This design was run with a modified .lib file in place of the original IHP SG13G2 PDK's. Gate delays, capacitances and power were changed (see the excerpt below), so these are not the results of the original IHP SG13G2. The PDK's .lef, .gds and wire RC files are unchanged.

$ cat src/rtl/moving_avg_filter_if.sv
// moving_avg_filter_if: valid/ready stream bundle (input side, output side, flush) for one filter channel.
interface moving_avg_filter_if #(parameter int DATA_W = 24);
    logic                     clear;
    logic                     in_valid;
    logic                     in_ready;
    logic signed [DATA_W-1:0] in_data;
    logic                     out_valid;
    logic                     out_ready;
    logic signed [DATA_W-1:0] out_data;
    modport master(output clear, in_valid, in_data, out_ready, input in_ready, out_valid, out_data);
    modport slave(input clear, in_valid, in_data, out_ready, output in_ready, out_valid, out_data);
endinterface

$ cat src/rtl/moving_avg_filter.sv
// moving_avg_filter: N-tap boxcar average over a circular buffer with a running-sum accumulator.
// Define MOVING_AVG_ROUND_EN for round-half-up output instead of floor.
module moving_avg_filter #(
    parameter int DATA_W = 24,
    parameter int LOG2_N = 3
) (
    input logic               clk,
    input logic               reset,
    moving_avg_filter_if.slave bus
);
    localparam int N     = 2 ** LOG2_N;
    localparam int ACC_W = DATA_W + LOG2_N;
    typedef enum logic {FILL, RUN} state_t;
    state_t                   r_state, w_state_next;
    logic signed [DATA_W-1:0] r_buf [N];
    logic [LOG2_N-1:0]        r_wptr;
    logic [LOG2_N:0]          r_count;
    logic signed [ACC_W-1:0]  r_acc, w_acc_next;
    logic signed [DATA_W-1:0] w_oldest, w_result, r_out_data;
    logic                     r_out_valid, w_accept;
    assign bus.in_ready  = !bus.clear && (!r_out_valid || bus.out_ready);
    assign bus.out_valid = r_out_valid;
    assign bus.out_data  = r_out_data;
    assign w_accept      = bus.in_valid && bus.in_ready;
    // Buffer entries are only read in RUN, i.e. after every slot has been written.
    assign w_oldest   = (r_state == RUN) ? r_buf[r_wptr] : '0;
    assign w_acc_next = r_acc + ACC_W'(bus.in_data) - ACC_W'(w_oldest);
`ifdef MOVING_AVG_ROUND_EN
    logic signed [ACC_W:0] w_rounded;
    assign w_rounded = {w_acc_next[ACC_W-1], w_acc_next} + (ACC_W+1)'(N / 2);
    assign w_result  = DATA_W'(w_rounded >>> LOG2_N);
`else
    assign w_result  = DATA_W'(w_acc_next >>> LOG2_N);
`endif
    always_comb begin
        w_state_next = r_state;
        if (bus.clear)
            w_state_next = FILL;
        else if (w_accept && r_state == FILL && r_count == (LOG2_N+1)'(N - 1))
            w_state_next = RUN;
    end
    always_ff @(posedge clk or posedge reset)
        if (reset) r_state <= FILL;
        else       r_state <= w_state_next;
    always_ff @(posedge clk or posedge reset) begin
        if (reset) begin
            r_acc       <= '0;
            r_wptr      <= '0;
            r_count     <= '0;
            r_out_valid <= 1'b0;
            r_out_data  <= '0;
        end else if (bus.clear) begin
            r_acc       <= '0;
            r_wptr      <= '0;
            r_count     <= '0;
            r_out_valid <= 1'b0;
        end else if (w_accept) begin
            r_acc       <= w_acc_next;
            r_wptr      <= r_wptr + 1'b1;
            r_count     <= (r_state == FILL) ? r_count + 1'b1 : r_count;
            r_out_valid <= 1'b1;
            r_out_data  <= w_result;
        end else if (bus.out_ready) begin
            r_out_valid <= 1'b0;
        end
    end
    always_ff @(posedge clk)
        if (w_accept) r_buf[r_wptr] <= bus.in_data;
endmodule
$ cat src/flat_wrapper.sv
// flat-port wrapper written by rule: the top's interface ports become plain ports
module moving_avg_filter_flat 
#(
    parameter int DATA_W = 24,
    parameter int LOG2_N = 3
)
  (clk, reset, bus_clear, bus_in_valid, bus_in_data, bus_out_ready, bus_in_ready, bus_out_valid, bus_out_data);
  moving_avg_filter_if #(.DATA_W(DATA_W)) bus_i ();
  input logic clk;
  input logic reset;
  input wire logic [$bits(bus_i.clear)-1:0] bus_clear;
  input wire logic [$bits(bus_i.in_valid)-1:0] bus_in_valid;
  input wire logic [$bits(bus_i.in_data)-1:0] bus_in_data;
  input wire logic [$bits(bus_i.out_ready)-1:0] bus_out_ready;
  output wire logic [$bits(bus_i.in_ready)-1:0] bus_in_ready;
  output wire logic [$bits(bus_i.out_valid)-1:0] bus_out_valid;
  output wire logic [$bits(bus_i.out_data)-1:0] bus_out_data;
  assign bus_i.clear = bus_clear;
  assign bus_i.in_valid = bus_in_valid;
  assign bus_i.in_data = bus_in_data;
  assign bus_i.out_ready = bus_out_ready;
  assign bus_in_ready = bus_i.in_ready;
  assign bus_out_valid = bus_i.out_valid;
  assign bus_out_data = bus_i.out_data;
  moving_avg_filter #(.DATA_W(DATA_W), .LOG2_N(LOG2_N)) u_core (.clk(clk), .reset(reset), .bus(bus_i));
endmodule
$ cat config.mk
export PLATFORM = ihp-sg13g2
export DESIGN_NAME = moving_avg_filter_flat
export DESIGN_NICKNAME = d
export VERILOG_FILES = /design/src/rtl/moving_avg_filter_if.sv /design/src/rtl/moving_avg_filter.sv /design/src/flat_wrapper.sv
export SDC_FILE = /design/constraint.sdc
export NUM_CORES = 1
export LEC_CHECK = 0
export ABC_AREA = 1
export BUFFER_PORTS_ARGS = -buffer_cell sg13g2_buf_2
export CORE_ASPECT_RATIO = 1.2
export CORE_MARGIN = 24
export CORE_UTILIZATION = 50
export CTS_CLUSTER_DIAMETER = 100
export DETAILED_ROUTE_END_ITERATION = 8
export GPL_TIMING_DRIVEN = 0
export LIB_FILES = /design/modified/sg13g2_stdcell_typ_1p20V_25C.lib
export PLACE_DENSITY = 0.68
export REMOVE_ABC_BUFFERS = 1
export SYNTH_ARGS = -nofsm -noshare
export SYNTH_HDL_FRONTEND = slang
export SYNTH_SLANG_ARGS = --single-unit
$ cat constraint.sdc
create_clock -name clk -period 6.1 [get_ports clk]
set_clock_uncertainty 0.1 [all_clocks]
set_input_delay 0.61 -clock clk [delete_from_list [all_inputs] [get_ports clk]]
set_output_delay 0.61 -clock clk [all_outputs]
set_load 0.01 [all_outputs]
$ cat ihp-sg13g2_excerpts/config.mk
# From ihp-sg13g2/config.mk (excerpt)
# The design's config.mk overrides what is set with ?=.
export DONT_USE_CELLS += \
sg13g2_lgcp_1 \
sg13g2_sighold \
sg13g2_slgcp_1 \
sg13g2_dfrbp_2
export IO_PLACER_V ?= Metal2
export IO_PLACER_H ?= Metal3
export CORE_MARGIN ?= 17.5
export PLACE_DENSITY ?= 0.65
export MIN_ROUTING_LAYER    ?= Metal2
export MAX_ROUTING_LAYER    ?= Metal5
$ cat ihp-sg13g2_excerpts/tech.lef
# From ihp-sg13g2/lef/sg13g2_tech.lef (excerpt)
LAYER Metal2
  TYPE ROUTING ;
  DIRECTION VERTICAL ;
  PITCH 0.48 ;
  WIDTH 0.20 ;
END Metal2
LAYER Metal3
  TYPE ROUTING ;
  DIRECTION HORIZONTAL ;
  PITCH 0.42 ;
  WIDTH 0.20 ;
END Metal3
LAYER Metal4
  TYPE ROUTING ;
  DIRECTION VERTICAL ;
  PITCH 0.48 ;
  WIDTH 0.20 ;
END Metal4
LAYER Metal5
  TYPE ROUTING ;
  DIRECTION HORIZONTAL ;
  PITCH 0.42 ;
  WIDTH 0.20 ;
END Metal5
# From ihp-sg13g2/lef/sg13g2_stdcell.lef (excerpt)
SITE CoreSite
  CLASS CORE ;
  SIZE 0.48 BY 3.78 ;
END CoreSite
$ cat ihp-sg13g2_excerpts/setRC.tcl
# From ihp-sg13g2/setRC.tcl (excerpt)
# Resistance in kohm and capacitance in pF, per um of wire. Final timing uses extracted values instead.
set_layer_rc -layer Metal2 -resistance 2.53519E-03 -capacitance 1.69121E-04
set_layer_rc -layer Metal3 -resistance 1.54329E-03 -capacitance 1.82832E-04
set_layer_rc -layer Metal4 -resistance 6.31424E-04 -capacitance 1.66454E-04
set_layer_rc -layer Metal5 -resistance 6.84051E-04 -capacitance 8.57431E-05
set_wire_rc -signal -resistance 2.07259E-03 -capacitance 1.73072E-04
set_wire_rc -clock -resistance 2.48603E-03 -capacitance 1.44812E-04
$ cat ihp-sg13g2_excerpts/modified/cells.lib
/* modified .lib (not the original values) */
/* An excerpt, not the whole library; the values are the modified ones that the flow read. Cells:
   for some kinds of gate, the type with the most instances after synthesis of the first run. It
   also covers part of the worst setup path after synthesis of the first run. Some of that path's
   arcs have their delay table, with only the index points near the path's slews and loads. Where
   several tables fit an arc's edges, the slowest sets its delay; tables that set no delay on this
   path are left out. The other tables are samples, cut to their first index points. Everything else
   is left out. */
/* /design/modified/sg13g2_stdcell_typ_1p20V_25C.lib (modified) */
library (sg13g2_stdcell_typ_1p20V_25C) {
  delay_model : table_lookup;
  capacitive_load_unit (1,pf);
  leakage_power_unit : "1pW";
  time_unit : "1ns";
  voltage_unit : "1V";
  nom_voltage : 1.2;
  power_lut_template (POWER_7x7ds1) {
    variable_1 : input_transition_time;
    variable_2 : total_output_net_capacitance;
  }
  lu_table_template (TIMING_DELAY_7x7ds1) {
    variable_1 : input_net_transition;
    variable_2 : total_output_net_capacitance;
  }
  power_lut_template (passive_POWER_7x1ds1) {
    variable_1 : input_transition_time;
  }
  cell (sg13g2_a21oi_1) {
    area : 9.072;
    cell_leakage_power : 50.3699;
    pin (Y) {
      direction : "output";
      function : "!((A1*A2)+B1)";
      internal_power () {
        related_pin : "B1";
        rise_power (POWER_7x7ds1) {
          index_1 ("0.0186, 0.0966, 0.174");
          index_2 ("0.001, 0.0234");
          values ( \
            "0.00194021, 0.00232732", \
            "0.00188878, 0.00211201", \
            "0.00202201, 0.00204578" \
          );
        }
      }
    }
    pin (A1) {
      direction : "input";
      capacitance : 0.00286322;
      rise_capacitance : 0.00283662;
      fall_capacitance : 0.00288982;
    }
    pin (A2) {
      direction : "input";
      capacitance : 0.00289702;
      rise_capacitance : 0.00294103;
      fall_capacitance : 0.002853;
    }
    pin (B1) {
      direction : "input";
      capacitance : 0.00273438;
      rise_capacitance : 0.00280136;
      fall_capacitance : 0.0026674;
    }
  }
  cell (sg13g2_a21oi_2) {
    area : 14.5152;
    pin (Y) {
      direction : "output";
      function : "!((A1*A2)+B1)";
      timing () {
        related_pin : "A1";
        timing_sense : negative_unate;
        timing_type : combinational;
        cell_rise (TIMING_DELAY_7x7ds1) {
          index_1 ("0.0186, 0.0966, 0.174");
          index_2 ("0.001, 0.0468, 0.078");
          values ( \
            "0.0320169, 0.13389, 0.201752", \
            "0.0504734, 0.15817, 0.226376", \
            "0.0601797, 0.178516, 0.24758" \
          );
        }
      }
    }
    pin (A1) {
      direction : "input";
      capacitance : 0.00552239;
      rise_capacitance : 0.0054702;
      fall_capacitance : 0.00557456;
    }
    pin (A2) {
      direction : "input";
      capacitance : 0.00577627;
      rise_capacitance : 0.00586279;
      fall_capacitance : 0.00568974;
    }
    pin (B1) {
      direction : "input";
      capacitance : 0.0053581;
      rise_capacitance : 0.00549257;
      fall_capacitance : 0.00522363;
    }
  }
  cell (sg13g2_and2_1) {
    area : 9.072;
    cell_leakage_power : 59.1723;
    pin (X) {
      direction : "output";
      function : "(A*B)";
      timing () {
        related_pin : "A";
        timing_sense : positive_unate;
        timing_type : combinational;
        cell_rise (TIMING_DELAY_7x7ds1) {
          index_1 ("0.0186, 0.0966");
          index_2 ("0.001, 0.0234, 0.039");
          values ( \
            "0.0609937, 0.124275, 0.164482", \
            "0.0906082, 0.154785, 0.194922" \
          );
        }
      }
    }
    pin (A) {
      direction : "input";
      capacitance : 0.00246628;
      rise_capacitance : 0.00246804;
      fall_capacitance : 0.00246452;
    }
    pin (B) {
      direction : "input";
      capacitance : 0.00246004;
      rise_capacitance : 0.00251181;
      fall_capacitance : 0.00240826;
    }
  }
  cell (sg13g2_buf_1) {
    area : 7.2576;
    cell_leakage_power : 48.5395;
    pin (X) {
      direction : "output";
      function : "A";
    }
    pin (A) {
      direction : "input";
      capacitance : 0.00201442;
      rise_capacitance : 0.00204053;
      fall_capacitance : 0.0019883;
    }
  }
  cell (sg13g2_buf_4) {
    area : 14.5152;
    pin (X) {
      direction : "output";
      function : "A";
      timing () {
        related_pin : "A";
        timing_sense : positive_unate;
        timing_type : combinational;
        cell_rise (TIMING_DELAY_7x7ds1) {
          index_1 ("0.0966, 0.174, 0.3294");
          index_2 ("0.001, 0.0936");
          values ( \
            "0.147456, 0.248054", \
            "0.18611, 0.289948", \
            "0.243681, 0.354548" \
          );
        }
      }
    }
    pin (A) {
      direction : "input";
      capacitance : 0.00329491;
      rise_capacitance : 0.00343469;
      fall_capacitance : 0.00315515;
    }
  }
  cell (sg13g2_dfrbpq_1) {
    area : 48.9888;
    cell_leakage_power : 413.518;
    pin (Q) {
      direction : "output";
      function : "IQ";
      timing () {
        related_pin : "CLK";
        timing_sense : non_unate;
        timing_type : rising_edge;
        cell_rise (TIMING_DELAY_7x7ds1) {
          index_1 ("0.0186, 0.0966");
          index_2 ("0.001, 0.0234");
          values ( \
            "0.118797, 0.168383", \
            "0.147351, 0.197374" \
          );
        }
      }
    }
    pin (CLK) {
      direction : "input";
      capacitance : 0.00249271;
      rise_capacitance : 0.00267242;
      fall_capacitance : 0.00228306;
      internal_power () {
        rise_power (passive_POWER_7x1ds1) {
          index_1 ("0.0186, 0.0966");
          values ( \
            "0.0112677, 0.0108737" \
          );
        }
      }
    }
    pin (D) {
      direction : "input";
      capacitance : 0.00127766;
      rise_capacitance : 0.00126858;
      fall_capacitance : 0.00128675;
    }
    pin (RESET_B) {
      direction : "input";
      capacitance : 0.00457799;
      rise_capacitance : 0.00458693;
      fall_capacitance : 0.00457054;
    }
    ff (IQ,IQN) {
      clear : "RESET_B'";
      clocked_on : "CLK";
      next_state : "D";
    }
  }
  cell (sg13g2_inv_1) {
    area : 5.4432;
    cell_leakage_power : 28.3514;
    pin (Y) {
      direction : "output";
      function : "!(A)";
    }
    pin (A) {
      direction : "input";
      capacitance : 0.0029248;
      rise_capacitance : 0.00297758;
      fall_capacitance : 0.00287202;
    }
  }
  cell (sg13g2_inv_4) {
    area : 10.8864;
    pin (Y) {
      direction : "output";
      function : "!(A)";
      timing () {
        related_pin : "A";
        timing_sense : negative_unate;
        timing_type : combinational;
        cell_fall (TIMING_DELAY_7x7ds1) {
          index_1 ("0.0186, 0.0966");
          index_2 ("0.001, 0.0936");
          values ( \
            "0.018379, 0.0814892", \
            "0.0361377, 0.132975" \
          );
        }
      }
    }
    pin (A) {
      direction : "input";
      capacitance : 0.0114455;
      rise_capacitance : 0.0116507;
      fall_capacitance : 0.0112402;
    }
  }
  cell (sg13g2_nand2_1) {
    area : 7.2576;
    cell_leakage_power : 66.6214;
    pin (Y) {
      direction : "output";
      function : "!(A*B)";
      timing () {
        related_pin : "A";
        timing_sense : negative_unate;
        timing_type : combinational;
        cell_rise (TIMING_DELAY_7x7ds1) {
          index_1 ("0.0186, 0.0966");
          index_2 ("0.001, 0.0234, 0.039");
          values ( \
            "0.0274888, 0.105101, 0.157416", \
            "0.0528838, 0.156711, 0.210892" \
          );
        }
      }
    }
    pin (A) {
      direction : "input";
      capacitance : 0.00300137;
      rise_capacitance : 0.00304475;
      fall_capacitance : 0.00295799;
    }
    pin (B) {
      direction : "input";
      capacitance : 0.00309724;
      rise_capacitance : 0.00321987;
      fall_capacitance : 0.00297461;
    }
  }
  cell (sg13g2_nor2_1) {
    area : 7.2576;
    cell_leakage_power : 33.1694;
    pin (Y) {
      direction : "output";
      function : "!(A+B)";
      timing () {
        related_pin : "B";
        timing_sense : negative_unate;
        timing_type : combinational;
        cell_fall (TIMING_DELAY_7x7ds1) {
          index_1 ("0.0186, 0.0966");
          index_2 ("0.001, 0.0234");
          values ( \
            "0.0206224, 0.0693162", \
            "0.0406047, 0.112594" \
          );
        }
      }
      internal_power () {
        related_pin : "B";
        rise_power (POWER_7x7ds1) {
          index_1 ("0.0186, 0.0966, 0.174");
          index_2 ("0.001, 0.0234");
          values ( \
            "0.00176056, 0.00208986", \
            "0.00169482, 0.00189022", \
            "0.00181627, 0.00187279" \
          );
        }
      }
    }
    pin (A) {
      direction : "input";
      capacitance : 0.00279743;
      rise_capacitance : 0.00277121;
      fall_capacitance : 0.00282365;
    }
    pin (B) {
      direction : "input";
      capacitance : 0.00268554;
      rise_capacitance : 0.00275335;
      fall_capacitance : 0.00261771;
    }
  }
  cell (sg13g2_o21ai_1) {
    area : 9.072;
    cell_leakage_power : 54.4552;
    pin (Y) {
      direction : "output";
      function : "!((A1+A2)*B1)";
      timing () {
        related_pin : "A2";
        timing_sense : negative_unate;
        timing_type : combinational;
        cell_rise (TIMING_DELAY_7x7ds1) {
          index_1 ("0.0186, 0.0966, 0.174");
          index_2 ("0.001, 0.0234");
          values ( \
            "0.0520506, 0.192564", \
            "0.0782287, 0.224273", \
            "0.0966024, 0.255248" \
          );
        }
      }
    }
    pin (A1) {
      direction : "input";
      capacitance : 0.00286582;
      rise_capacitance : 0.00294455;
      fall_capacitance : 0.00278708;
    }
    pin (A2) {
      direction : "input";
      capacitance : 0.00283951;
      rise_capacitance : 0.00299841;
      fall_capacitance : 0.00268061;
    }
    pin (B1) {
      direction : "input";
      capacitance : 0.00272819;
      rise_capacitance : 0.00280468;
      fall_capacitance : 0.00265169;
    }
  }
  cell (sg13g2_or2_1) {
    area : 9.072;
    cell_leakage_power : 78.1286;
    pin (X) {
      direction : "output";
      function : "(A+B)";
      timing () {
        related_pin : "A";
        timing_sense : positive_unate;
        timing_type : combinational;
        cell_rise (TIMING_DELAY_7x7ds1) {
          index_1 ("0.0186, 0.0966, 0.174");
          index_2 ("0.001, 0.0234");
          values ( \
            "0.0580577, 0.126011", \
            "0.0963363, 0.164829", \
            "0.121022, 0.19041" \
          );
        }
      }
    }
    pin (A) {
      direction : "input";
      capacitance : 0.00293781;
      rise_capacitance : 0.00292657;
      fall_capacitance : 0.00294905;
    }
    pin (B) {
      direction : "input";
      capacitance : 0.00273357;
      rise_capacitance : 0.00279526;
      fall_capacitance : 0.00267187;
    }
  }
  cell (sg13g2_tiehi) {
    area : 7.2576;
    cell_leakage_power : 30.1944;
    pin (L_HI) {
      direction : "output";
      function : "1";
    }
  }
  cell (sg13g2_xnor2_1) {
    area : 14.5152;
    cell_leakage_power : 151.918;
    pin (Y) {
      direction : "output";
      function : "!(A^B)";
      timing () {
        related_pin : "B";
        timing_sense : positive_unate;
        timing_type : combinational;
        when : "A";
        cell_rise (TIMING_DELAY_7x7ds1) {
          index_1 ("0.0186, 0.0966");
          index_2 ("0.001, 0.0234");
          values ( \
            "0.0503732, 0.099823", \
            "0.0742449, 0.12481" \
          );
        }
      }
      timing () {
        related_pin : "B";
        timing_sense : non_unate;
        timing_type : combinational;
        cell_rise (TIMING_DELAY_7x7ds1) {
          index_1 ("0.0186, 0.0966, 0.174");
          index_2 ("0.001, 0.0234");
          values ( \
            "0.0348836, 0.133355", \
            "0.0558249, 0.160005", \
            "0.0689585, 0.185368" \
          );
        }
      }
    }
    pin (A) {
      direction : "input";
      capacitance : 0.00612775;
      rise_capacitance : 0.00616393;
      fall_capacitance : 0.00609157;
    }
    pin (B) {
      direction : "input";
      capacitance : 0.00554626;
      rise_capacitance : 0.00556947;
      fall_capacitance : 0.00552304;
    }
  }
}
# results with the modified .lib
Cells and area after synthesis of the first run, for the excerpt's cell types
{"cell_type": "nor2_1", "n": 286, "area_um2": 2075.7}
{"cell_type": "a21oi_1", "n": 273, "area_um2": 2476.7}
{"cell_type": "dfrbpq_1", "n": 252, "area_um2": 12345.2}
{"cell_type": "inv_1", "n": 212, "area_um2": 1154.0}
{"cell_type": "o21ai_1", "n": 112, "area_um2": 1016.1}
{"cell_type": "nand2_1", "n": 76, "area_um2": 551.6}
{"cell_type": "buf_1", "n": 65, "area_um2": 471.7}
{"cell_type": "xnor2_1", "n": 41, "area_um2": 595.1}
{"cell_type": "a21oi_2", "n": 12, "area_um2": 174.2}
{"cell_type": "buf_4", "n": 6, "area_um2": 87.1}
{"cell_type": "and2_1", "n": 5, "area_um2": 45.4}
{"cell_type": "or2_1", "n": 3, "area_um2": 27.2}
{"cell_type": "inv_4", "n": 2, "area_um2": 21.8}
{"cell_type": "tiehi", "n": 1, "area_um2": 7.3}
{"cell_type": "other types (17)", "n": 217, "area_um2": 2622.5}
{"cell_type": "total", "n": 1563, "area_um2": 23671.3}

Worst setup path after synthesis of the first run, arc by arc
Ideal clock, no wire load.
{"block": "synth_launch", "path_kind": "reg-to-reg", "launch_clock_arrival_ns": 0.0000}
{"cell_type": "dfrbpq_1", "pins": "CLK to Q", "edge_in_out": "rise to rise", "in_slew_ns": 0.0000, "fanout": 1, "output_load_pF": 0.0078, "cell_delay_ns": 0.1269}
{"cell_type": "buf_8", "pins": "A to X", "edge_in_out": "rise to rise", "in_slew_ns": 0.0327, "fanout": 6, "output_load_pF": 0.0313, "cell_delay_ns": 0.0977}
{"cell_type": "inv_4", "pins": "A to Y", "edge_in_out": "rise to fall", "in_slew_ns": 0.0388, "fanout": 2, "output_load_pF": 0.0078, "cell_delay_ns": 0.0282}
{"cell_type": "nor3_1", "pins": "B to Y", "edge_in_out": "fall to rise", "in_slew_ns": 0.0178, "fanout": 2, "output_load_pF": 0.0064, "cell_delay_ns": 0.1117}
{"cell_type": "buf_4", "pins": "A to X", "edge_in_out": "rise to rise", "in_slew_ns": 0.1121, "fanout": 10, "output_load_pF": 0.0327, "cell_delay_ns": 0.1899}
{"cell_type": "a22oi_1", "pins": "B2 to Y", "edge_in_out": "rise to fall", "in_slew_ns": 0.0687, "fanout": 1, "output_load_pF": 0.0057, "cell_delay_ns": 0.0545}
{"cell_type": "a21oi_2", "pins": "A2 to Y", "edge_in_out": "fall to rise", "in_slew_ns": 0.0552, "fanout": 2, "output_load_pF": 0.0083, "cell_delay_ns": 0.0644}
{"cell_type": "xnor2_1", "pins": "B to Y", "edge_in_out": "rise to rise", "in_slew_ns": 0.0548, "fanout": 2, "output_load_pF": 0.0084, "cell_delay_ns": 0.0780}
{"cell_type": "xnor2_1", "pins": "B to Y", "edge_in_out": "rise to rise", "in_slew_ns": 0.0764, "fanout": 2, "output_load_pF": 0.0077, "cell_delay_ns": 0.0830}
{"cell_type": "xnor2_1", "pins": "B to Y", "edge_in_out": "rise to rise", "in_slew_ns": 0.0742, "fanout": 2, "output_load_pF": 0.0049, "cell_delay_ns": 0.0761}
{"cell_type": "nor2b_2", "pins": "B_N to Y", "edge_in_out": "rise to rise", "in_slew_ns": 0.0580, "fanout": 3, "output_load_pF": 0.0085, "cell_delay_ns": 0.1128}
{"cell_type": "o21ai_1", "pins": "A2 to Y", "edge_in_out": "rise to fall", "in_slew_ns": 0.0532, "fanout": 2, "output_load_pF": 0.0085, "cell_delay_ns": 0.0740}
{"cell_type": "[6 not listed]"}
{"cell_type": "a21oi_2", "pins": "A1 to Y", "edge_in_out": "fall to rise", "in_slew_ns": 0.0370, "fanout": 2, "output_load_pF": 0.0112, "cell_delay_ns": 0.0593}
{"cell_type": "a21oi_2", "pins": "A1 to Y", "edge_in_out": "rise to fall", "in_slew_ns": 0.0556, "fanout": 3, "output_load_pF": 0.0082, "cell_delay_ns": 0.0492}
{"cell_type": "o21ai_1", "pins": "A2 to Y", "edge_in_out": "fall to rise", "in_slew_ns": 0.0372, "fanout": 2, "output_load_pF": 0.0110, "cell_delay_ns": 0.1219}
{"cell_type": "a21oi_2", "pins": "A1 to Y", "edge_in_out": "rise to fall", "in_slew_ns": 0.1291, "fanout": 3, "output_load_pF": 0.0106, "cell_delay_ns": 0.0720}
{"cell_type": "nor2_2", "pins": "B to Y", "edge_in_out": "fall to rise", "in_slew_ns": 0.0508, "fanout": 1, "output_load_pF": 0.0054, "cell_delay_ns": 0.0507}
{"cell_type": "nor2b_2", "pins": "A to Y", "edge_in_out": "rise to fall", "in_slew_ns": 0.0432, "fanout": 4, "output_load_pF": 0.0132, "cell_delay_ns": 0.0407}
{"cell_type": "nor2_2", "pins": "B to Y", "edge_in_out": "fall to rise", "in_slew_ns": 0.0360, "fanout": 2, "output_load_pF": 0.0081, "cell_delay_ns": 0.0548}
{"cell_type": "nor2_2", "pins": "B to Y", "edge_in_out": "rise to fall", "in_slew_ns": 0.0509, "fanout": 1, "output_load_pF": 0.0055, "cell_delay_ns": 0.0328}
{"cell_type": "xnor2_1", "pins": "B to Y", "edge_in_out": "fall to fall", "in_slew_ns": 0.0283, "fanout": 1, "output_load_pF": 0.0050, "cell_delay_ns": 0.0684}
{"cell_type": "nor2_2", "pins": "B to Y", "edge_in_out": "fall to rise", "in_slew_ns": 0.0395, "fanout": 2, "output_load_pF": 0.0055, "cell_delay_ns": 0.0480}
{"cell_type": "nor2_1", "pins": "B to Y", "edge_in_out": "rise to fall", "in_slew_ns": 0.0441, "fanout": 1, "output_load_pF": 0.0029, "cell_delay_ns": 0.0319}
{"cell_type": "inv_1", "pins": "A to Y", "edge_in_out": "fall to rise", "in_slew_ns": 0.0259, "fanout": 1, "output_load_pF": 0.0013, "cell_delay_ns": 0.0262}
{"block": "synth_path_end", "arrival_time_ns": 2.0819, "t_required_ns": 5.9128, "setup_slack_ns": 3.8309}

# results with the modified .lib
==> results of run 1 <==
==> layer usage <==
| metal | wire (um) | vias to the layer above | part of all wire (%) | GRT usage, % |
|---|---|---|---|---|
| Metal5 | 0 | - | 0 | 0 |
| Metal4 | 1940 | 0 | 3.6 | 0.0863 |
| Metal3 | 23800 | 259 | 45 | 16.0 |
| Metal2 | 27400 | 5206 | 52 | 24.4 |
| Metal1 | - | 5749 | - | - |
==> cells in the mapped netlist (all sizes together) <==
cell | instances | area share [%]
a21o | 61 | 3.3
nor3 | 9 | 0.38
a21oi | 285 | 11
nand3 | 7 | 0.27
a22oi | 30 | 1.4
xor2 | 20 | 1.2
xnor2 | 41 | 2.5
inv | 219 | 5.1
nand2 | 77 | 2.4
nor4 | 8 | 0.37
o21ai | 112 | 4.3
dfrbpq | 252 | 52
and3 | 1 | 0.054
and2 | 5 | 0.19
tiehi | 1 | 0.031
nor2b | 34 | 1.4
or2 | 3 | 0.11
buf | 88 | 3.7
a221oi | 11 | 0.67
nor2 | 294 | 9.1
nand2b | 5 | 0.19
==> power by group through the flow <==
stage,registers [W],clock network [W],logic [W]
after CTS,0.00270,0.00109,0.000651
after global routing,0.00271,0.00115,0.000740
after global placement,0.00272,0,0.000606
after floorplan,0.00271,0,0.000431
final,0.00269,0.00108,0.000651
after detailed placement,0.00272,0,0.000646
==> flip-flops by register name, indices dropped and copies added (netlist names) <==
name,flops
u_core.bus.out_valid,1
u_core.r_buf,192
u_core.r_wptr,3
u_core.r_state,1
u_core.r_acc,27
u_core.bus.out_data,24
u_core.r_count,4
==> worst min path at each step <==
stage                                to  slack, ns
CTS                 u_core.r_buf[0][21]       0.13
global route        u_core.r_buf[0][21]       0.13
global placement      u_core.r_count[0]       0.11
finish                u_core.r_count[0]       0.13
detailed placement  u_core.r_buf[4][15]       0.12
floorplan             u_core.r_count[0]       0.10
==> logic make-up (layout without fill, tap and decap cells) <==
group,after synthesis,count (layout)
AO/OA/AOI/OAI,499,499
AND/OR/NAND/NOR,443,443
buffers and inverters,307,448
flip-flops,252,252
XOR/XNOR,61,61
other,1,192
==> metrics by stage <==
step,setup WS (ns),std cells,area [um2],utilization (%),hold WS [ns]
after floorplan,2.73,1666,24200,-,0.102
after global placement,0.140,1720,24700,53.1,0.110
after detailed placement,1.89,1853,25600,55.2,0.124
after CTS,1.87,1895,27300,58.8,0.131
after global routing,1.47,1895,27300,58.8,0.133
final,1.86,1895,27300,58.8,0.128
==> final cells by class <==
class,instances,area share (%)
Clock inverter,1,0.0399
Multi-Input combinational cell,1003,33.8
Sequential cell,252,45.2
Tie cell,192,5.10
Inverter,219,4.44
Clock buffer,41,6.09
Timing Repair Buffer,187,5.33
==> critical path: cells and delay by family (launching register included) <==
| family | cells | cell delay, ns |
|---|---|---|
| flip-flops | 1 | 0.13 |
| AND/OR/NAND/NOR | 10 | 1.03 |
| AO/OA/AOI/OAI | 12 | 1.19 |
| XOR/XNOR | 3 | 0.27 |
| buffers and inverters | 5 | 1.43 |
==> cell usage in the layout (no fill, tap or decap), types with 9 or more instances in the layout <==
master	n
a21oi_2	12
a21oi_1	273
buf_8	9
a21o_1	61
nor2_1	286
tiehi	192
o21ai_1	112
xnor2_1	41
buf_16	32
xor2_1	20
nor2b_1	29
a221oi_1	11
nand2_1	76
buf_1	133
dfrbpq_1	252
a22oi_1	30
inv_1	212
buf_2	54
==> impl_summary.txt, run 1 <==
----------------------------------------------------
[Run status]
  Outcome ... finished, final reports clean

[Setup path]
  Type of origin of the critical path ... flip-flop
  Classification of the worst setup path ... reg -> reg
  Flop-to-flop setup slack ... 1.86 ns
  Critical path capture point type ... flip-flop
  Depth of the worst register-to-register path ... 30
  Worst-path fanout max ... 8
  Reg-to-reg startpoint ... u_core.r_wptr[0]
  Last element of the critical path ... u_core.bus.out_data[22]
  Crit path required time ... 6.31 ns
  Critical path arrival ... 4.44 ns
  Most frequent cell on the critical path ... a21oi_2
  Slowest cell on crit path ... buf_1
  Maximum single-stage delay on the critical path ... 0.49 ns
  Timing startpoint of the critical path ... u_core.r_wptr[0]
  Capture instance of the worst register-to-register path ... u_core.bus.out_data[22]

[Floorplanning]
  I/O pin count ... 55
  Number of well taps ... 0
  Core footprint ... 46500 um2
  Row count ... 62
  Die X-Extent ... 247 um
  Overall die height ... 286 um
  Effective utilization at floorplan ... 51.0%
  Area of the die ... 70600 um2

[Timing]
  RSZ-0062 raised after global routing ... false
  Number of pins with negative max-slew slack in the final report ... 0
  Transition time of the tightest slew-check pin ... 0.608 ns
  Maximum achievable frequency ... 0.236 GHz
  Period utilization ... 69.5%
  Hold Fails Final Rpt ... 0
  Worst slew margin relative to its limit ... 75.7%
  Minimum clock period ... 4.24 ns
  Summed negative setup slack over all endpoints ... 0 ns
  Setup-failing EPs final ... 0
  Number of max-fanout violations in the final report ... 0

[Hold path]
  Hold Path Class ... reg -> reg
  Hold path start ... u_core.r_count[0]
  Cell count of the worst hold path ... 2

[Run]
  Max capacitance violation total ... 0

[Synthesis]
  Synthesized area per cell ... 15.1 um2
  Multiplexer share of the synthesized area ... 0%
  Total number of yosys warnings ... 1
  Post-synth design cell area ... 23700 um2
  Number of unique standard cell types used by synthesis ... 31
  Combinational family with the most area after synthesis ... compound AO/OA/AOI/OAI gates
  Seq cells post-synth ... 252
  Area fraction in and, or, nand and nor cells after synthesis ... 14.5%
  Xor/xnor cell area share of the yosys netlist ... 3.74%
  Register area share after synthesis ... 52.2%
  Synthesized netlist cell count ... 1563
  Post-synthesis compound-gate area fraction ... 20.8%

[Finish]
  Combined area of the multi-input logic cells ... 9240 um2
  Flip-flop and latch area ... 12300 um2
  # nets final ... 1925
  Count of antenna diodes in the layout ... 0
  Growth of design area from synthesis to finish ... 15.4%
  Ratio of cells with drive above 1 in the final layout ... 6.86%
  Fill cell instance count of the final layout ... 2565

[Global route]
  Maximum number of pins on one net before global-route repair ... 9
  Antenna violations before repair ... 0
  Total global routing overflow ... 0
  Vias in the first global route ... 11194
  Global-route wire length before repair ... 80.0 mm
  Overall global routing resource usage ... 9.91%

[Clock network]
  TritonCTS clock tree ... built
  Number of buffers inserted during clock tree synthesis ... 41
  Hold_buf cts ... 0
  CTS HTree Levels ... 3
  Post-CTS Repair Setup Buffers ... 0
  Worst-skew pair later-pin latency ... 0.40 ns
  Bufs on Longest Clock Path ... 3
  CTS root buffer ... buf_8
  Total of cells resized after clock tree synthesis ... 0
  Clock-pin slew on the worst setup and hold paths ... 0.03 ns
  Number of sinks handled by clock tree synthesis ... 252

[Power and ir drop]
  NetSw ... 0.000944 W
  IR Drop Worst-Case VDD ... 2.67 mV
  Logic gate share of total power ... 14.7%
  Flop pwr share ... 60.8%
  LEAKAGE ... 714 nW
  Overall Power ... 0.00443 W
  Switching part of the total ... 21.3%
  Cell Pwr Density ... 162 nW/um2
  Internal cell power ... 0.00348 W
  Clock share of power ... 24.5%

[Routing]
  Vias/cell ... 5.92
  DRC violation count after routing ... 0
  Remaining antenna violation count ... 0
  Iteration count of the initial detailed-routing pass ... 4
  Per-cell routed wire length ... 28.1 um
  Via Count ... 11214
  Final wirelength ... 53.2 mm
  Violation count after the first detailed-route iteration ... 650

[Placement]
  Detail Placement HPWL ... 41.4 mm
  Total of buffers placed on input and output ports ... 54
  Final weighted congestion in routability-driven placement ... 0.486

----------------------------------------------------
Note: power is estimated with default switching activity, not from simulation.
==> run 2, diff against run 1 <==
- clock period: 6.1 -> 4.1 ns (I/O delays scaled with it)
# results with the modified .lib
==> impl_summary.txt, run 2 (same netlist as run 1, synthesis figures left out) <==
----------------------------------------------------
[Routing]
  Vias/cell ... 5.97 (was 5.92)
  Iteration count of the initial detailed-routing pass ... 4 (unchanged)
  Remaining antenna violation count ... 0 (unchanged)
  DRC violation count after routing ... 0 (unchanged)
  Final wirelength ... 53.4 mm (was 53.2 mm)
  Per-cell routed wire length ... 28.2 um (was 28.1 um)
  Via Count ... 11319 (was 11214)
  Violation count after the first detailed-route iteration ... 583 (was 650)

[Timing]
  Hold Fails Final Rpt ... 0 (unchanged)
  Summed negative setup slack over all endpoints ... 0 ns (unchanged)
  Number of max-fanout violations in the final report ... 0 (unchanged)
  Minimum clock period ... 3.73 ns (was 4.24 ns)
  Number of pins with negative max-slew slack in the final report ... 0 (unchanged)
  RSZ-0062 raised after global routing ... false (unchanged)
  Period utilization ... 90.9% (was 69.5%)
  Worst slew margin relative to its limit ... 80.8% (was 75.7%)
  Setup-failing EPs final ... 0 (unchanged)
  Transition time of the tightest slew-check pin ... 0.480 ns (was 0.608 ns)
  Maximum achievable frequency ... 0.268 GHz (was 0.236 GHz)

[Setup path]
  Critical path capture point type ... flip-flop (unchanged)
  Crit path required time ... 4.31 ns (was 6.31 ns)
  Maximum single-stage delay on the critical path ... 0.36 ns (was 0.49 ns)
  Type of origin of the critical path ... flip-flop (unchanged)
  Most frequent cell on the critical path ... a21oi_1 (was a21oi_2)
  Critical path arrival ... 3.93 ns (was 4.44 ns)
  Slowest cell on crit path ... buf_1 (unchanged)
  Classification of the worst setup path ... reg -> reg (unchanged)
  Worst-path fanout max ... 8 (unchanged)

[Finish]
  Fill cell instance count of the final layout ... 2558 (was 2565)
  Growth of design area from synthesis to finish ... 15.6% (was 15.4%)
  Flip-flop count of the largest register, all copies and words added ... 192 (unchanged)
  Share of the core filled with cells in the final layout ... 58.9% (was 58.8%)
  Final non-filler cell area ... 27400 um2 (was 27300 um2)
  Leading cell types in the layout, fill and taps excluded ... nor2_1 (286), a21oi_1 (273), dfrbpq_1 (252), inv_1 (212), tiehi (192) (unchanged)
  Top reg by flops ... u_core.r_buf (unchanged)
  Count of antenna diodes in the layout ... 0 (unchanged)
  # nets final ... 1926 (was 1925)
  Leading cell type in the layout, fill and taps excluded ... nor2_1 (unchanged)
  Ratio of cells with drive above 1 in the final layout ... 7.44% (was 6.86%)

[Power and ir drop]
  Logic gate share of total power ... 14.7% (about the same)
  Flop pwr share ... 60.8% (about the same)
  Clock share of power ... 24.5% (about the same)
  NetSw ... 0.00141 W (was 0.000944 W)
  LEAKAGE ... 713 nW (was 714 nW)
  Internal cell power ... 0.00519 W (was 0.00348 W)
  Switching part of the total ... 21.4% (was 21.3%)
  IR Drop Worst-Case VDD ... 4.09 mV (was 2.67 mV)
  Cell Pwr Density ... 241 nW/um2 (was 162 nW/um2)

[Placement]
  Total cell area at the placement stage ... 25600 um2 (unchanged)
  Final weighted congestion in routability-driven placement ... 0.486 (unchanged)
  Detail Placement HPWL ... 41.4 mm (unchanged)
  Total of buffers placed on input and output ports ... 54 (unchanged)

[Clock network]
  CTS root buffer ... buf_8 (unchanged)
  Number of sinks handled by clock tree synthesis ... 252 (unchanged)
  Worst-skew pair later-pin latency ... 0.40 ns (about the same)
  Clock-pin slew on the worst setup and hold paths ... 0.03 ns (about the same)
  Hold_buf cts ... 0 (unchanged)
  Bufs on Longest Clock Path ... 3 (unchanged)
  TritonCTS clock tree ... built (unchanged)
  Number of buffers inserted during clock tree synthesis ... 41 (unchanged)
  CTS HTree Levels ... 3 (unchanged)

[Floorplanning]
  Core footprint ... 46500 um2 (unchanged)
  Die X-Extent ... 247 um (unchanged)
  Area of the die ... 70600 um2 (unchanged)
  Number of well taps ... 0 (unchanged)
  Row count ... 62 (unchanged)
  I/O pin count ... 55 (unchanged)
  Effective utilization at floorplan ... 51.0% (unchanged)
  Overall die height ... 286 um (unchanged)

[Global route]
  Antenna violations before repair ... 0 (unchanged)
  Overall global routing resource usage ... 9.93% (was 9.91%)
  Total global routing overflow ... 0 (unchanged)
  Maximum number of pins on one net before global-route repair ... 9 (unchanged)
  Global-route wire length before repair ... 80.1 mm (was 80.0 mm)
  Vias in the first global route ... 11216 (was 11194)

[Hold path]
  Hold Path Class ... in -> reg (was reg -> reg)

[Run status]
  Outcome ... finished, final reports clean (unchanged)

[Run]
  Max capacitance violation total ... 0 (unchanged)

----------------------------------------------------
## run 2: layout make-up
type                    count  area, um2  area share [%]
multi-input cells        1003       9240            33.8
flip-flops and latches    252      12300            45.1
clock buffers              41       1660            6.08
repair buffers            188       1500            5.47
inverters                 219       1210            4.43
clock inverters             1       10.9          0.0398
tie cells                 192       1390            5.09
## run 2: path summary, 6_finish.rpt
kind	start	end	slack [ns]	cells past startpoint
min in group asynchronous	reset	u_core.r_wptr[2]	0.67	4
max reg2reg	u_core.r_wptr[0]	u_core.bus.out_data[23]	0.37	29
max in group asynchronous	reset	u_core.r_acc[25]	2.67	5
min reg2reg	u_core.r_count[0]	u_core.r_count[0]	0.13	2
max	u_core.r_wptr[0]	u_core.bus.out_data[23]	0.37	29
min	bus_in_valid	u_core.bus.out_valid	0.09	3
## run 2: power by group through the flow
stage / Clock, W / Combinational (W) / Sequential [W]
after CTS: 0.00163 / 0.000969 / 0.00401
after global placement: 0 / 0.000901 / 0.00404
after detailed placement: 0 / 0.000961 / 0.00404
final: 0.00162 / 0.000970 / 0.00401
after floorplan: 0 / 0.000641 / 0.00403
after global routing: 0.00171 / 0.00110 / 0.00404
## run 2: worst max-delay path: cells and delay by family, from the launching register on
kind	cells	cell delay, ns
AOI/OAI and AO/OA	12	1.01
xor gates and xnor gates	2	0.23
and+or+nand+nor	4	0.40
buffers and inverters	11	1.78
DFF	1	0.13
## run 2: timing repair
item,4_1_cts,5_1_grt
cloned,0,0
setup endpoints to repair,10,19
setup buffers,2,0
pin swaps,1,0
gates resized for setup,2,11
## run 2: stage by stage
step	std cells	total power (W)	hold WS (ns)	setup slack, ns
6_report	1896	0.00660	0.0851	0.374
2_1_floorplan	1666	0.00468	0.102	0.930
4_1_cts	1897	0.00661	0.0622	0.0456
3_3_place_gp	1720	0.00495	0.110	-1.66
3_5_place_dp	1853	0.00500	0.124	-0.109
5_1_grt	1896	0.00685	0.0595	0.0230
## run 2: per-layer routing
metal / wire [um] / up-vias / GRT usage (%)
Metal5: 151 / - / 0.00972
Metal4: 2100 / 14 / 0.0925
Metal3: 23800 / 273 / 16.1
Metal2: 27300 / 5284 / 24.5
Metal1: - / 5748 / -
==> run 3, diff against run 2 <==
- ABC_AREA: 1 -> 0
- CAP_MARGIN: unset -> 40
- PLACE_DENSITY: 0.68 -> 0.67
# results with the modified .lib
==> impl_summary.txt, run 3 <==
----------------------------------------------------
[Run status]
  Outcome ... finished, final reports clean (unchanged)

[Finish]
  Post-route insts no fill ... 2009 (was 1896)
  Top reg by flops ... u_core.r_buf (unchanged)
  Flip-flop count of the largest register, all copies and words added ... 192 (unchanged)
  Ratio of cells with drive above 1 in the final layout ... 6.07% (was 7.44%)
  # nets final ... 2039 (was 1926)
  Growth of design area from synthesis to finish ... 8.91% (was 15.6%)
  Leading cell type in the layout, fill and taps excluded ... dfrbpq_1 (was nor2_1)
  Count of antenna diodes in the layout ... 0 (unchanged)
  Leading cell types in the layout, fill and taps excluded ... dfrbpq_1 (252), mux2_1 (201), tiehi (192), o21ai_1 (189), buf_1 (161) (was nor2_1 (286), a21oi_1 (273), dfrbpq_1 (252), inv_1 (212), tiehi (192))

[Setup path]
  Reg-to-reg startpoint ... u_core.r_state (was u_core.r_wptr[0])
  Crit path required time ... 4.32 ns (was 4.31 ns)
  Slowest cell on crit path ... buf_1 (unchanged)
  List of cells traversed by the critical path ... buf_1 > buf_1 > inv_1 > buf_1 > buf_1 > buf_1 > o21ai_1 > o21ai_1 > a221oi_1 > buf_2 > xor2_1 > a221oi_1 > or4_1 > nand3_1 > a221oi_1 > mux2_1 > a221oi_1 > or3_1
  Last element of the critical path ... u_core.bus.out_data[23] (unchanged)
  Most frequent cell on the critical path ... buf_1 (was a21oi_1)
  Flop-to-flop setup slack ... 0.26 ns (was 0.37 ns)
  Critical path capture point type ... flip-flop (unchanged)
  Depth of the worst register-to-register path ... 18 (was 29)
  Worst-path fanout max ... 8 (unchanged)
  Type of origin of the critical path ... flip-flop (unchanged)
  Timing startpoint of the critical path ... u_core.r_state (was u_core.r_wptr[0])
  Capture instance of the worst register-to-register path ... u_core.bus.out_data[23] (unchanged)
  Maximum single-stage delay on the critical path ... 0.29 ns (was 0.36 ns)
  Classification of the worst setup path ... reg -> reg (unchanged)
  Critical path arrival ... 4.06 ns (was 3.93 ns)

[Synthesis]
  Seq cells post-synth ... 252 (unchanged)
  Most numerous cell types in the synthesized netlist ... dfrbpq_1 (252), mux2_1 (201), o21ai_1 (189) (was nor2_1 (286), a21oi_1 (273), dfrbpq_1 (252))
  Cell with the most instances after synthesis ... dfrbpq_1 (was nor2_1)
  Number of unique standard cell types used by synthesis ... 39 (was 31)
  Top post-synthesis cells by area ... dfrbpq_1 (42%), mux2_1 (13%), o21ai_1 (5.9%) (was dfrbpq_1 (52%), a21oi_1 (10%), nor2_1 (8.8%))
  Register area share after synthesis ... 42.4% (was 52.2%)
  Total number of yosys warnings ... 1 (unchanged)
  Cell type with the largest total area after synthesis ... dfrbpq_1 (unchanged)
  Proportion of netlist area held by the largest area contributor ... 42.4% (was 52.2%)
  Post-synth design cell area ... 29100 um2 (was 23700 um2)
  Synthesized area per cell ... 16.6 um2 (was 15.1 um2)
  Synthesized netlist cell count ... 1754 (was 1563)
  Synth Flop Type ... dfrbpq_1 (unchanged)

[Global route]
  Vias in the first global route ... 12880 (was 11216)
  Global-route wire length before repair ... 95.2 mm (was 80.1 mm)
  Maximum number of pins on one net before global-route repair ... 9 (unchanged)
  Antenna violations before repair ... 0 (unchanged)
  Overall global routing resource usage ... 9.82% (was 9.93%)
  Total global routing overflow ... 0 (unchanged)

[Power and ir drop]
  Logic gate share of total power ... 25.0% (was 14.7%)
  NetSw ... 0.00194 W (was 0.00141 W)
  Overall Power ... 0.00776 W (was 0.00660 W)
  Cell Pwr Density ... 245 nW/um2 (was 241 nW/um2)
  Switching part of the total ... 24.9% (was 21.4%)
  IR Drop Worst-Case VDD ... 4.42 mV (was 4.09 mV)
  Internal cell power ... 0.00582 W (was 0.00519 W)
  Flop pwr share ... 54.1% (was 60.8%)
  LEAKAGE ... 964 nW (was 713 nW)
  Clock share of power ... 21.0% (was 24.5%)

[Floorplanning]
  Core footprint ... 57300 um2 (was 46500 um2)
  Area of the die ... 83800 um2 (was 70600 um2)
  Overall die height ... 312 um (was 286 um)
  Effective utilization at floorplan ... 50.8% (was 51.0%)
  I/O pin count ... 55 (unchanged)
  Die X-Extent ... 268 um (was 247 um)
  Row count ... 69 (was 62)
  Number of well taps ... 0 (unchanged)

[Timing]
  Maximum achievable frequency ... 0.260 GHz (was 0.268 GHz)
  Summed negative setup slack over all endpoints ... 0 ns (unchanged)
  Period utilization ... 93.7% (was 90.9%)
  Setup-failing EPs final ... 0 (unchanged)
  Worst slew margin relative to its limit ... 77.3% (was 80.8%)
  Number of max-fanout violations in the final report ... 0 (unchanged)
  Hold Fails Final Rpt ... 0 (unchanged)
  Number of pins with negative max-slew slack in the final report ... 0 (unchanged)
  RSZ-0062 raised after global routing ... true (was false)
  Minimum clock period ... 3.84 ns (was 3.73 ns)
  Transition time of the tightest slew-check pin ... 0.569 ns (was 0.480 ns)

[Clock network]
  TritonCTS clock tree ... built (unchanged)
  Hold_buf cts ... 0 (unchanged)
  Number of buffers inserted during clock tree synthesis ... 41 (unchanged)
  Clock-pin slew on the worst setup and hold paths ... 0.03 ns (about the same)
  CTS HTree Levels ... 3 (unchanged)
  Bufs on Longest Clock Path ... 3 (unchanged)
  Worst-skew pair later-pin latency ... 0.41 ns (was 0.40 ns)
  CTS root buffer ... buf_8 (unchanged)
  Number of sinks handled by clock tree synthesis ... 252 (unchanged)

[Routing]
  Vias/cell ... 6.57 (was 5.97)
  Violation count after the first detailed-route iteration ... 838 (was 583)
  Final wirelength ... 63.6 mm (was 53.4 mm)
  DRC violation count after routing ... 0 (unchanged)
  Via Count ... 13194 (was 11319)
  Remaining antenna violation count ... 0 (unchanged)
  Iteration count of the initial detailed-routing pass ... 4 (unchanged)
  Per-cell routed wire length ... 31.7 um (was 28.2 um)

[Placement]
  Detail Placement HPWL ... 49.6 mm (was 41.4 mm)
  Dpl cells ... 1964 (was 1853)
  Total of buffers placed on input and output ports ... 54 (unchanged)
  Final weighted congestion in routability-driven placement ... 0.491 (was 0.486)

[Run]
  Max capacitance violation total ... 0 (unchanged)

[Hold path]
  Hold Path Class ... in -> reg (unchanged)
  Cell count of the worst hold path ... 3 (unchanged)

----------------------------------------------------
-- run 3: final cells by class --
cell class	instances	area, um2
timing repair buffer	227	1770
clock buffer	41	1660
tie	192	1390
clock inverter	1	10.9
multi-input combinational	1228	14200
fill	3126	25600
sequential	252	12300
inverter	68	372
-- run 3: logic make-up after synthesis --
kind of cell	count (synthesis)	synth area share, %
and+or+nand+nor	540	16.1
AOI/OAI and AO/OA	383	13.3
buffers and inverters	273	8.97
DFF	252	42.4
muxes	220	14.9
xor gates and xnor gates	85	4.24
other	1	0.0249
-- run 3: worst max-delay path, delay by kind of cell (launching register included) --
kind / cells / cell delay [ns]
AOI/OAI and AO/OA: 6 / 1.00
xor gates and xnor gates: 1 / 0.10
and+or+nand+nor: 3 / 0.58
muxes: 1 / 0.19
DFF: 1 / 0.17
buffers and inverters: 7 / 1.62
-- run 3: per-stage QoR --
step	worst slack, ns	utilization, %	area [um2]	hold WS [ns]
2_1_floorplan	0.706	-	28300	0.111
3_3_place_gp	-2.43	50.1	28800	0.119
3_5_place_dp	-0.676	52.3	30000	0.123
4_1_cts	0.0165	55.3	31700	0.0778
5_1_grt	-0.00736	55.3	31700	0.0700
6_report	0.257	55.3	31700	0.106
-- run 3: how the worst min path moves through the flow --
| stage | start | endpoint | slack (ns) |
|---|---|---|---|
| 6_report | bus_in_valid | u_core.bus.out_valid | 0.11 |
| 5_1_grt | bus_in_valid | u_core.bus.out_valid | 0.07 |
| 4_1_cts | bus_in_valid | u_core.bus.out_valid | 0.08 |
| 3_5_place_dp | u_core.r_buf[2][4] | u_core.r_buf[2][4] | 0.12 |
| 3_3_place_gp | u_core.r_buf[2][20] | u_core.r_buf[2][20] | 0.12 |
| 2_1_floorplan | u_core.r_buf[2][20] | u_core.r_buf[2][20] | 0.11 |
-- run 3: power groups by stage --
stage | Clock, W | Sequential [W] | Combinational [W]
2_1_floorplan | 0 | 0.00423 | 0.00137
3_3_place_gp | 0 | 0.00427 | 0.00183
3_5_place_dp | 0 | 0.00423 | 0.00192
4_1_cts | 0.00164 | 0.00419 | 0.00193
5_1_grt | 0.00173 | 0.00423 | 0.00213
6_report | 0.00163 | 0.00420 | 0.00194
-- run 3: routing by layer --
metal / vias to the layer above / wire, um / global-route usage [%]
Metal2: 6141 / 32700 / 24.7
Metal4: 3 / 4060 / 0.804
Metal3: 457 / 26900 / 14.9
Metal5: - / 12 / 0
Metal1: 6593 / - / -
-- run 3: what timing repair did --
item | in CTS | in global routing
gates resized for setup | 3 | 11
setup endpoints to repair | 24 | 16
gates cloned | 0 | 0
setup buffers | 2 | 2
pin swaps | 1 | 0
